## config.mk

```make
export PLATFORM = asap7
export DESIGN_NAME = emergency_request_conditioner
export DESIGN_NICKNAME = d
export VERILOG_FILES = /design/src/rtl/emergency_request_conditioner.sv
export SDC_FILE = /design/constraint.sdc
export NUM_CORES = 1
export LEC_CHECK = 0
export BUFFER_PORTS_ARGS = -buffer_cell BUFx2_ASAP7_75t_R
export CAP_MARGIN = 0
export CELL_PAD_IN_SITES_DETAIL_PLACEMENT = 0
export CELL_PAD_IN_SITES_GLOBAL_PLACEMENT = 1
export CORE_ASPECT_RATIO = 1.75
export CORE_UTILIZATION = 50
export CORNER = TC
export DETAILED_ROUTE_END_ITERATION = 7
export GPL_ROUTABILITY_DRIVEN = 0
export GPL_TIMING_DRIVEN = 0
export PLACE_DENSITY_LB_ADDON = 0.3
export SLEW_MARGIN = 40
export SYNTH_ARGS = -nofsm -noshare
export SYNTH_HDL_FRONTEND = slang
export SYNTH_SLANG_ARGS = --single-unit
```

## constraint.sdc

```tcl
# times in ps, capacitances in fF
create_clock -name clk -period 1070 [get_ports clk]
set_clock_uncertainty 20 [all_clocks]
set_input_delay 160.5 -clock clk [delete_from_list [all_inputs] [get_ports clk]]
set_output_delay 160.5 -clock clk [all_outputs]
set_load 0.5 [all_outputs]
```

## src/rtl/emergency_request_conditioner.sv

```systemverilog
// rtl/emergency_request_conditioner.sv - sync, debounce, latch and arbitrate emergency requests
// Channel index 0 is NS, index 1 is EW throughout.
module emergency_request_conditioner #(
  parameter int SYNC_STAGES       = 2,
  parameter int CNT_WIDTH         = 32,
  parameter int DEBOUNCE_TICKS    = 500000,
  parameter int REQ_TIMEOUT_TICKS = 200000000,
  parameter int COOLDOWN_TICKS    = 100000000
) (
  input  logic       clk,
  input  logic       rst,
  input  logic       raw_emg_ns,
  input  logic       raw_emg_ew,
  input  logic [2:0] state_debug,
  output logic       emg_ns,
  output logic       emg_ew,
  output logic       pending_ns,
  output logic       pending_ew,
  output logic       busy,
  output logic       fault
);

  typedef enum logic [2:0] {
    S_IDLE, S_REQ_NS, S_REQ_EW, S_WAIT_NS, S_WAIT_EW, S_COOLDOWN
  } state_t;

  localparam logic [CNT_WIDTH-1:0] DEB_LAST = CNT_WIDTH'(DEBOUNCE_TICKS - 1);
  localparam logic [CNT_WIDTH-1:0] TMO_LAST = CNT_WIDTH'(REQ_TIMEOUT_TICKS - 1);
  localparam logic [CNT_WIDTH-1:0] CD_LAST  = CNT_WIDTH'(COOLDOWN_TICKS - 1);
  localparam logic [2:0] CODE_NS = 3'd6;
  localparam logic [2:0] CODE_EW = 3'd7;

  logic [SYNC_STAGES-1:0] sync_q [2];
  logic [CNT_WIDTH-1:0]   deb_cnt [2];
  logic [1:0]             raw, sync, deb, deb_upd, deb_rise, pend, clr;
  logic [CNT_WIDTH-1:0]   tmo_cnt, cd_cnt;
  logic                   last_ew, tmo_evt;
  logic                   emg_ns_d, emg_ew_d, busy_d;
  state_t                 state, state_next;

  assign raw        = {raw_emg_ew, raw_emg_ns};
  assign pending_ns = pend[0];
  assign pending_ew = pend[1];

  // The deb update edge doubles as the pending set, so pending rises with deb.
  always_comb begin
    for (int i = 0; i < 2; i++) begin
      sync[i]     = sync_q[i][SYNC_STAGES-1];
      deb_upd[i]  = (sync[i] != deb[i]) && (deb_cnt[i] >= DEB_LAST);
      deb_rise[i] = deb_upd[i] && sync[i];
    end
  end

  always_ff @(posedge clk or posedge rst) begin
    if (rst) begin
      for (int i = 0; i < 2; i++) begin
        sync_q[i]  <= '0;
        deb_cnt[i] <= '0;
      end
      deb  <= '0;
      pend <= '0;
    end else begin
      for (int i = 0; i < 2; i++) begin
        sync_q[i] <= {sync_q[i][SYNC_STAGES-2:0], raw[i]};
        if (sync[i] == deb[i] || deb_upd[i]) deb_cnt[i] <= '0;
        else                                 deb_cnt[i] <= deb_cnt[i] + CNT_WIDTH'(1);
        if (deb_upd[i]) deb[i] <= sync[i];
        pend[i] <= deb_rise[i] | (pend[i] & ~clr[i]);
      end
    end
  end

  always_ff @(posedge clk or posedge rst) begin
    if (rst) begin
      state   <= S_IDLE;
      tmo_cnt <= '0;
      cd_cnt  <= '0;
      last_ew <= 1'b1;
      emg_ns  <= 1'b0;
      emg_ew  <= 1'b0;
      busy    <= 1'b0;
      fault   <= 1'b0;
    end else begin
      state   <= state_next;
      tmo_cnt <= (state == S_REQ_NS || state == S_REQ_EW) ? tmo_cnt + CNT_WIDTH'(1) : '0;
      cd_cnt  <= (state == S_COOLDOWN) ? cd_cnt + CNT_WIDTH'(1) : '0;
      if (clr != 2'b00) last_ew <= clr[1];
      emg_ns  <= emg_ns_d;
      emg_ew  <= emg_ew_d;
      busy    <= busy_d;
      fault   <= fault | tmo_evt;
    end
  end

  always_comb begin
    state_next = state;
    case (state)
      S_IDLE: begin
        if (pend[0] && (!pend[1] || last_ew)) state_next = S_REQ_NS;
        else if (pend[1])                     state_next = S_REQ_EW;
      end
      S_REQ_NS: begin
        if (state_debug == CODE_NS) state_next = S_WAIT_NS;
        else if (tmo_cnt >= TMO_LAST) state_next = S_COOLDOWN;
      end
      S_REQ_EW: begin
        if (state_debug == CODE_EW) state_next = S_WAIT_EW;
        else if (tmo_cnt >= TMO_LAST) state_next = S_COOLDOWN;
      end
      S_WAIT_NS:  if (state_debug != CODE_NS) state_next = S_COOLDOWN;
      S_WAIT_EW:  if (state_debug != CODE_EW) state_next = S_COOLDOWN;
      S_COOLDOWN: if (cd_cnt >= CD_LAST) state_next = S_IDLE;
      default:    state_next = S_IDLE;
    endcase
  end

  // Leaving a REQ state is either an acknowledge or a timeout; both release that channel.
  always_comb begin
    emg_ns_d = (state_next == S_REQ_NS);
    emg_ew_d = (state_next == S_REQ_EW);
    busy_d   = (state_next != S_IDLE);
    clr[0]   = (state == S_REQ_NS) && (state_next != S_REQ_NS);
    clr[1]   = (state == S_REQ_EW) && (state_next != S_REQ_EW);
    tmo_evt  = (state == S_REQ_NS || state == S_REQ_EW) && (state_next == S_COOLDOWN);
  end

endmodule

```

==> results.md, run 1 <==
* Post-DP HPWL at around 1.0 mm
* DR DRC count at 0
* Initial Utilization at 0.512
* M2 usage at 0.163
* Pre-antenna DRT Iters at 5
* Port buffer count at 12
* Fin nets at 700
* Most used routing layer: M3
* Row cnt at 63
* Switching Share at 0.334
* Maximum root-to-sink buffer count at 2
* Per-cell routed wire length at 1.68 um
* Via density per instance at between 6 and 7
* Final Max Slew Viols at 0
* First-pass GRT wire length at between 2 and 2.5 mm
* Pwr dens at 3000 nW/um^2
* Core area at 167 um^2
* Post-cts resize count at 0
* Slew @ Worst Pin at ~68 ps
* Final setup violation count at 0
* Worst R2R End: cd_cnt[30]
* Main combinational cell family by area after synthesis: simple AND/OR/NAND/NOR gates
* CTS H-Tree Depth at 4
* Worst slew margin at 0.789
* Share of layout cells above drive strength 1 at 0.231
* Sequential area share after synthesis at 0.523
* Largest net degree at the start of global routing at 37
* Final Hold Fails at 0
* Area share of fa/ha/maj cells after synthesis at 0
* Distinct cells, synth at 33
* Data required time of the worst path at 1113 ps
* Worst endpoint data arrival time at 485 ps
* Crit start category: flop
* Clk Tree Root Cell: BUFx4
* Worst vdd ir at about 0.0012 V
* Final WL at 1.40 mm
* Reg2reg start: cd_cnt[0]
* Max-cap check violation count at 0
* Reg2reg path depth at 9
* Die W at approximately 12 um
* Initial DRC Count at ~190
* Prevailing post-synth register cell: DFFASRHQNx1
* XOR/XNOR Fraction of Synth Area at 0.0470
* Max Fclk at 2260 MHz
* M4 Usage GRT at 0.0189
* Status: complete, no violations
* Syn Inst Count at 542
* Seq pwr share at 0.305
* Reg2reg setup slack at 628 ps
* Endpoint class of the critical path: flop
* Logic pwr share at 0.220
* Post-Syn Area at about 86 um^2
* Area Overhead vs Synth at 18.5%
* DRT antenna net count at 0
* Setup TNS at 0 ps
* Hold Buf Count CTS at 0
* Net Switching at 102 uW
* Worst-Skew Late Latency at 83 ps
* Complex-gate fraction of the synthesized area at 0.101
* Critical hold path startpoint: sync_q[2]
* Grt M3 use at 0.180
* Via count at 5503
* Leakage at 0.0698 uW
* Die height at 19.3 um
* Synthesis-stage register bit count at 118
* RSZ-0062 raised after global routing: no
* Clk network pwr share at 0.474
* Synth Warn # at 1
* Syn avg cell area at 0.158 um^2
* Global-route total usage across every layer at 0.0798
* Final Critical Period at 442 ps
* Total gr overflow at 0
* Pint at between 200 and 250 uW
* Worst hold path type: flop to flop
* Final Cycle Share at 0.413
* Simple-Gate Fraction of Synth Area at 0.296
* Hold Crit Depth at 1
* I/O pins at 13
* Cts bufs inserted at 17
* Vias in the first global route at 5250
* TritonCTS clock tree: built
* Ant. Diodes at 0
* CP max FO at 9
* Sink of the worst hold path: sync[0]
* TritonCTS Sinks at 118
* Hold slack final at 23.4 ps
* Worst-path clk slew at 15 ps
* Post-synth ARST share at 1.00
* # Post-CTS Setup Buffers at 0
* Crit Path Class: flop to flop
* Die ar. at 230 um^2
## worst max-delay path by stage
stage | from | to | cells after the start
after global routing | cd_cnt[0] | cd_cnt[30] | 9
final | cd_cnt[0] | cd_cnt[30] | 9
after floorplan | rst | last_ew | 1
after CTS | cd_cnt[0] | cd_cnt[30] | 9
after global placement | rst | last_ew | 2
after detailed placement | cd_cnt[0] | cd_cnt[30] | 9
## worst max-delay path, cell delays in order, from the launching register on
cell,delay [ps]
DFFASRHQNx1,76
OR4x1,42
BUFx3,26
OR4x1,38
BUFx3,27
OR4x1,40
BUFx3,26
OR5x1,63
XOR2x2,41
AND2x2,19
## sequential cells by signal (all words and copies together), names as in the netlist, 2 cells and up
register / flops
deb: 2
tmo_cnt: 32
deb_cnt: 38
cd_cnt: 32
sync_q: 2
state: 3
pend: 2
sync: 2
## synth_stat cells, types with 2 or more instances
cell | count | share of area
AND2x2 | 24 | 0.025
AND3x1 | 81 | 0.083
AND4x1 | 8 | 0.0095
AND5x1 | 3 | 0.0041
AO21x1 | 13 | 0.013
AO31x2 | 4 | 0.011
AO32x1 | 2 | 0.0027
BUFx2 | 13 | 0.011
BUFx3 | 5 | 0.0051
DFFASRHQNx1 | 118 | 0.52
INVx1 | 28 | 0.014
NAND2x1 | 53 | 0.054
NOR2x1 | 8 | 0.0082
OA211x2 | 9 | 0.012
OA21x2 | 6 | 0.0072
OAI21x1 | 31 | 0.042
OR2x2 | 26 | 0.027
OR3x1 | 40 | 0.041
OR4x1 | 22 | 0.026
OR5x1 | 12 | 0.016
XOR2x2 | 24 | 0.045
## cells in the final DEF, fill, tap and decap left out, drive strengths merged
cell type and n:
AO21 13, AND5 3, OA33 1, AO221 1
OA22 1, OAI22 1, INV 37, BUF 57
OR3 40, XNOR2 1, DFFASRHQN 118, AOI21 1
OAI21 31, AND3 82, AOI221 1, OA21 6
AO31 4, NOR3 1, TIEHI 118, OR4 22
NOR2 8, OR5 12, AND4 8, XOR2 24
AND2 24, AO32 2, NAND2 53, OA211 9
OR2 26, AOI211 1
## cell type report
type / count / area, um^2
Inverter: 28 / 1.27
Tie cell: 118 / 5.16
Clock buffer: 23 / 4.40
Clock inverter: 9 / 0.773
Multi-Input combinational cell: 376 / 38.1
Timing Repair Buffer: 15 / 1.84
Buffer: 19 / 1.53
Fill cell: 916 / 65.7
Tap cell: 126 / 3.67
Sequential cell: 118 / 44.7
## logic make-up after synthesis
group                     after synthesis
xor gates and xnor gates               25
DFF                                   118
buffers and inverters                  47
AOI/OAI and AO/OA                      72
and+or+nand+nor                       279
other                                   1
## per-stage QoR
step	power [uW]	std cells	util	cell area [um^2]	worst slack, ps
2_1_floorplan	149	659	-	90.7	440
3_3_place_gp	160	797	0.570	95.3	313
3_5_place_dp	162	800	0.576	96.3	637
4_1_cts	306	832	0.607	101	629
5_1_grt	315	832	0.607	101	618
6_report	304	832	0.607	101	628
## power by group through the flow
stage	Combinational [uW]	Clock [uW]	Sequential, uW
6_report	67.1	144	92.9
2_1_floorplan	55.2	0	93.8
3_3_place_gp	65.2	0	94.7
3_5_place_dp	67.3	0	94.5
4_1_cts	67.4	146	92.9
5_1_grt	70.9	151	93.2
## per-layer routing
metal	vias up	routed length (um)
M6	0	0
M1	2098	-
M7	-	0
M2	3171	486
M5	0	32
M3	208	804
M4	26	77
Note: power is estimated with default switching activity, not from simulation.
==> inputs of run 2 (changes only) <==
- clock period: 1070 -> 456 ps (I/O delays scaled with it)
==> results.md, run 2 (same netlist as run 1, synthesis figures left out) <==
* Status: complete, no violations (unchanged)
* Via density per instance at 6.52 (was 6.61)
* Row cnt at 63 (unchanged)
* I/O pins at 13 (unchanged)
* Cts bufs inserted at 17 (unchanged)
* Die W at 11.9 um (unchanged)
* Leakage at 0.0705 uW (was 0.0698 uW)
* Initial Utilization at 0.512 (unchanged)
* DRT antenna net count at 0 (unchanged)
* Clk Tree Root Cell: BUFx4 (unchanged)
* Top reg by flops: deb_cnt (unchanged)
* Max FFs per register at 38 (unchanged)
* Finished Cell Area at 102 um^2 (was 101 um^2)
* DR DRC count at 0 (unchanged)
* Core Util, Final at 0.611 (was 0.607)
* Hold slack final at 8.73 ps (was 23.4 ps)
* Final Cycle Share at 0.969 (was 0.413)
* Worst vdd ir at 0.00299 V (was 0.00125 V)
* RSZ-0062 raised after global routing: no (unchanged)
* Biggest regs: deb_cnt x38, cd_cnt x32, tmo_cnt x32 (unchanged)
* CTS H-Tree Depth at 4 (unchanged)
* Pre-antenna DRT Iters at 4 (was 5)
* Storage cell area at 44.7 um^2 (unchanged)
* Post-cts resize count at 0 (unchanged)
* Setup TNS at 0 ps (unchanged)
* Worst-Skew Late Latency at 85 ps (was 83 ps)
* Per-cell routed wire length at 1.70 um (was 1.68 um)
* Post-DP HPWL at 1.01 mm (was 1.00 mm)
* Fillers at 897 (was 916)
* Total gr overflow at 0 (unchanged)
* Final setup violation count at 0 (unchanged)
* CP max FO at 9 (unchanged)
* Worst-path clk slew at 14 ps (was 15 ps)
* Slew @ Worst Pin at 64.2 ps (was 67.6 ps)
* First-pass GRT wire length at 2.42 mm (was 2.40 mm)
* Worst hold path type: primary input to async pin (was flop to flop)
* Multi-input logic area at 38.1 um^2 (unchanged)
* Place WS at 22.9 ps (was 637 ps)
* Initial DRC Count at 132 (was 192)
* Worst endpoint data arrival time at 485 ps (about the same)
* Global-route total usage across every layer at 0.0810 (was 0.0798)
* Die height at 19.3 um (unchanged)
* Die ar. at 230 um^2 (unchanged)
* Core area at 167 um^2 (unchanged)
* TritonCTS clock tree: built (unchanged)
* Max-cap check violation count at 0 (unchanged)
* Final Max Slew Viols at 0 (unchanged)
* TritonCTS Sinks at 118 (unchanged)
* Pwr dens at 7050 nW/um^2 (was 3000 nW/um^2)
* Final Hold Fails at 0 (unchanged)
* Endpoint class of the critical path: flop (unchanged)
* Crit Path Class: flop to flop (unchanged)
* Dpl cell area at 96.3 um^2 (about the same)
* Area Overhead vs Synth at 19.3% (was 18.5%)
* Final WL at 1.42 mm (was 1.40 mm)
* Worst slew margin at 0.799 (was 0.789)
* Final WS setup at 14.1 ps (was 628 ps)
* Largest net degree at the start of global routing at 38 (was 37)
* Via count at 5472 (was 5503)
* Fin nets at 708 (was 700)
* Data required time of the worst path at 499 ps (was 1113 ps)
* Maximum root-to-sink buffer count at 2 (unchanged)
* Ant. Diodes at 0 (unchanged)
* Vias in the first global route at 5389 (was 5250)
* Max Fclk at 2260 MHz (about the same)
* Final Critical Period at 442 ps (about the same)
* Port buffer count at 12 (unchanged)
* Most frequent cells in the layout: DFFASRHQNx1, TIEHIx1, AND3x1 (unchanged)
* Crit start category: flop (unchanged)
* Share of layout cells above drive strength 1 at 0.238 (was 0.231)
==> run 2: cell types whose count changed in the layout (fill, tap and decap cells not counted), sizes merged <==
cell	before	now
INV	37	33
BUF	57	68
==> run 2: path summary, 6_finish.rpt <==
path / endpoint / cells past startpoint / slack (ps) / startpoint
worst max-delay path: cd_cnt[30] / 9 / 14 / cd_cnt[0]
worst min-delay path: cd_cnt[19] / 4 / 9 / rst
worst max register to register: cd_cnt[30] / 9 / 14 / cd_cnt[0]
worst min register to register: sync[1] / 1 / 27 / sync_q[0]
max in group asynchronous: last_ew / 6 / 285 / rst
min in group clk: sync_q[0] / 4 / 17 / raw_emg_ew
==> run 2: repair_timing <==
action	CTS	global route
setup buffers	0	0
endpoints found under the hold margin	21	0
hold buffers	8	0
==> run 2: layer usage <==
metal	part of all wire	wire (um)	track usage	up-vias
M7	0	0	0	-
M6	0	0	0	0
M5	0.018	25	0.0240	0
M4	0.049	70	0.0195	23
M3	0.58	822	0.185	187
M2	0.35	505	0.164	3149
M1	-	-	-	2113
==> run 2: layout make-up <==
type / count / area share
sequential: 118 / 0.438
multi-input combinational: 376 / 0.373
inverter: 28 / 0.0126
tap: 126 / 0.0360
clock buffer: 26 / 0.0476
timing repair buffer: 23 / 0.0237
tie: 118 / 0.0505
clock inverter: 5 / 0.00386
buffer: 19 / 0.0150
==> run 2: report_power, final <==
part           total [uW]  internal (uW)  leakage (uW)  switching (uW)
combinational         158           66.7        0.0459            91.1
sequential            218            204        0.0171            14.5
clock                 344            220       0.00755             124
total                 720            490        0.0705             230
==> run 2: through the flow <==
| stage | instances | power (uW) |
|---|---|---|
| 2_1_floorplan | 659 | 349 |
| 3_3_place_gp | 797 | 375 |
| 3_5_place_dp | 800 | 379 |
| 4_1_cts | 839 | 726 |
| 5_1_grt | 839 | 744 |
| 6_report | 839 | 720 |
==> run 2: critical path: stages, from the launching register on <==
cell and delay (ps):
DFFASRHQNx1 77, OR4x1 44, BUFx3 27, OR4x1 38, BUFx3 27, OR4x1 39, BUFx3 26, OR5x1 63
XOR2x2 41, AND2x2 19
==> inputs of run 3 (changes only) <==
- BUFFER_PORTS_ARGS: -buffer_cell BUFx2_ASAP7_75t_R -> default
- CAP_MARGIN: 0 -> 20
- DONT_BUFFER_PORTS: default -> 1
==> results.md, run 3 (same netlist as run 1, synthesis figures left out) <==
* Crit start category: flop (unchanged)
* DR DRC count at 0 (unchanged)
* Post-DP HPWL at 1.03 mm (was 1.01 mm)
* CP max FO at 9 (unchanged)
* TritonCTS Sinks at 118 (unchanged)
* Storage cell area at 44.7 um^2 (unchanged)
* Clk Tree Root Cell: BUFx4 (unchanged)
* Final Critical Period at 438 ps (was 442 ps)
* Largest net degree at the start of global routing at 40 (was 38)
* Maximum root-to-sink buffer count at 2 (unchanged)
* Reg2reg setup slack at 18 ps (was 14 ps)
* Core area at 167 um^2 (unchanged)
* Via density per instance at 6.63 (was 6.52)
* Core Util, Final at 0.607 (was 0.611)
* Endpoint class of the critical path: flop (unchanged)
* Top reg by flops: deb_cnt (unchanged)
* RSZ-0062 raised after global routing: no (unchanged)
* Max-cap check violation count at 0 (unchanged)
* Final Hold Fails at 0 (unchanged)
* Global-route total usage across every layer at 0.0828 (was 0.0810)
* Die W at 11.9 um (unchanged)
* Pwr dens at 7050 nW/um^2 (about the same)
* First-pass GRT wire length at 2.48 mm (was 2.42 mm)
* Port buffer count at 0 (was 12)
* Tot Pwr at 715 uW (was 720 uW)
* Final Max Slew Viols at 0 (unchanged)
* Worst endpoint data arrival time at 482 ps (was 485 ps)
* Die ar. at 230 um^2 (unchanged)
* Final WL at 1.45 mm (was 1.42 mm)
* Post-cts resize count at 0 (unchanged)
* Worst-path clk slew at 13 ps (was 14 ps)
* Slew @ Worst Pin at 67.8 ps (was 64.2 ps)
* Fin nets at 699 (was 708)
* Total gr overflow at 0 (unchanged)
* DRT M2 WL at 497 um (was 505 um)
* Leakage at 0.0700 uW (was 0.0705 uW)
* Setup TNS at 0 ps (unchanged)
* Initial DRC Count at 146 (was 132)
* Final Cycle Share at 0.961 (was 0.969)
* M4 wire length at 79 um (was 70 um)
* Pre-antenna DRT Iters at 4 (unchanged)
* Ant. Diodes at 0 (unchanged)
* Highest routed layer: M5 (unchanged)
* Multi-input logic area at 38.1 um^2 (unchanged)
* Biggest regs: deb_cnt x38, cd_cnt x32, tmo_cnt x32 (unchanged)
* Cts bufs inserted at 17 (unchanged)
* Final setup violation count at 0 (unchanged)
* Data required time of the worst path at 500 ps (was 499 ps)
* Worst slew margin at 0.788 (was 0.799)
* Per-cell routed wire length at 1.75 um (was 1.70 um)
* TritonCTS clock tree: built (unchanged)
* Via count at 5500 (was 5472)
* Worst vdd ir at 0.00326 V (was 0.00299 V)
* Worst hold path type: primary input to async pin (unchanged)
* Die height at 19.3 um (unchanged)
* Most frequent cells in the layout: DFFASRHQNx1, TIEHIx1, AND3x1 (unchanged)
* Hold slack final at 8.98 ps (was 8.73 ps)
* Worst-Skew Late Latency at 84 ps (was 85 ps)
* Fillers at 875 (was 897)
* Crit Path Class: flop to flop (unchanged)
* Row cnt at 63 (unchanged)
* Initial Utilization at 0.512 (unchanged)
* Share of layout cells above drive strength 1 at 0.228 (was 0.238)
* Max Fclk at 2280 MHz (was 2260 MHz)
* DRT antenna net count at 0 (unchanged)
* Status: complete, no violations (unchanged)
* Vias in the first global route at 5420 (was 5389)
* Max FFs per register at 38 (unchanged)
* I/O pins at 13 (unchanged)
* CTS H-Tree Depth at 4 (unchanged)
* Area Overhead vs Synth at 18.6% (was 19.3%)
* DR WL M3 at 848 um (was 822 um)
run 3: metal layers:
| metal | vias to the layer above | GRT usage |
|---|---|---|
| M7 | - | 0 |
| M6 | 0 | 0 |
| M5 | 0 | 0.0242 |
| M4 | 25 | 0.0205 |
| M3 | 195 | 0.187 |
| M2 | 3186 | 0.170 |
| M1 | 2094 | - |
run 3: worst max-delay path: stages (launching register included):
cell	delay, ps
DFFASRHQNx1	76
OR4x1	43
BUFx3	26
OR4x1	37
BUFx3	27
OR4x1	39
BUFx3	26
OR5x1	63
XOR2x2	41
AND2x2	19
run 3: what timing repair did:
item / CTS / global route
hold endpoints to repair: 51 / 0
setup buffers: 0 / 0
hold buffers: 11 / 0
run 3: through the flow:
| step | std cells | setup WS [ps] | area (um^2) |
|---|---|---|---|
| 4_1_cts | 829 | 18.0 | 102 |
| 6_report | 829 | 17.6 | 102 |
| 2_1_floorplan | 659 | 40.0 | 90.7 |
| 3_3_place_gp | 785 | 25.4 | 94.4 |
| 5_1_grt | 829 | 8.30 | 102 |
| 3_5_place_dp | 788 | 23.1 | 95.5 |
run 3: path summary, 6_finish.rpt:
| check | start | to | cells past startpoint |
|---|---|---|---|
| setup / recovery | cd_cnt[0] | cd_cnt[30] | 9 |
| hold reg to reg | sync_q[0] | sync[1] | 1 |
| setup reg to reg | cd_cnt[0] | cd_cnt[30] | 9 |
| min in group clk | state_debug[0] | state[0] | 3 |
| max in group asynchronous | rst | last_ew | 5 |
| hold / removal | rst | cd_cnt[19] | 4 |
run 3: power breakdown:
part | internal [uW] | switching, uW | total [uW]
logic | 62.6 | 89.7 | 152
registers | 204 | 14.6 | 218
clock network | 220 | 125 | 345
total | 486 | 230 | 715
run 3: final cells by class:
class,instances,share of cell area
Clock inverter,5,0.00388
Sequential cell,118,0.441
Clock buffer,25,0.0474
Inverter,28,0.0126
Timing Repair Buffer,14,0.0185
Buffer,19,0.0151
Tap cell,126,0.0362
Tie cell,118,0.0508
Multi-Input combinational cell,376,0.375
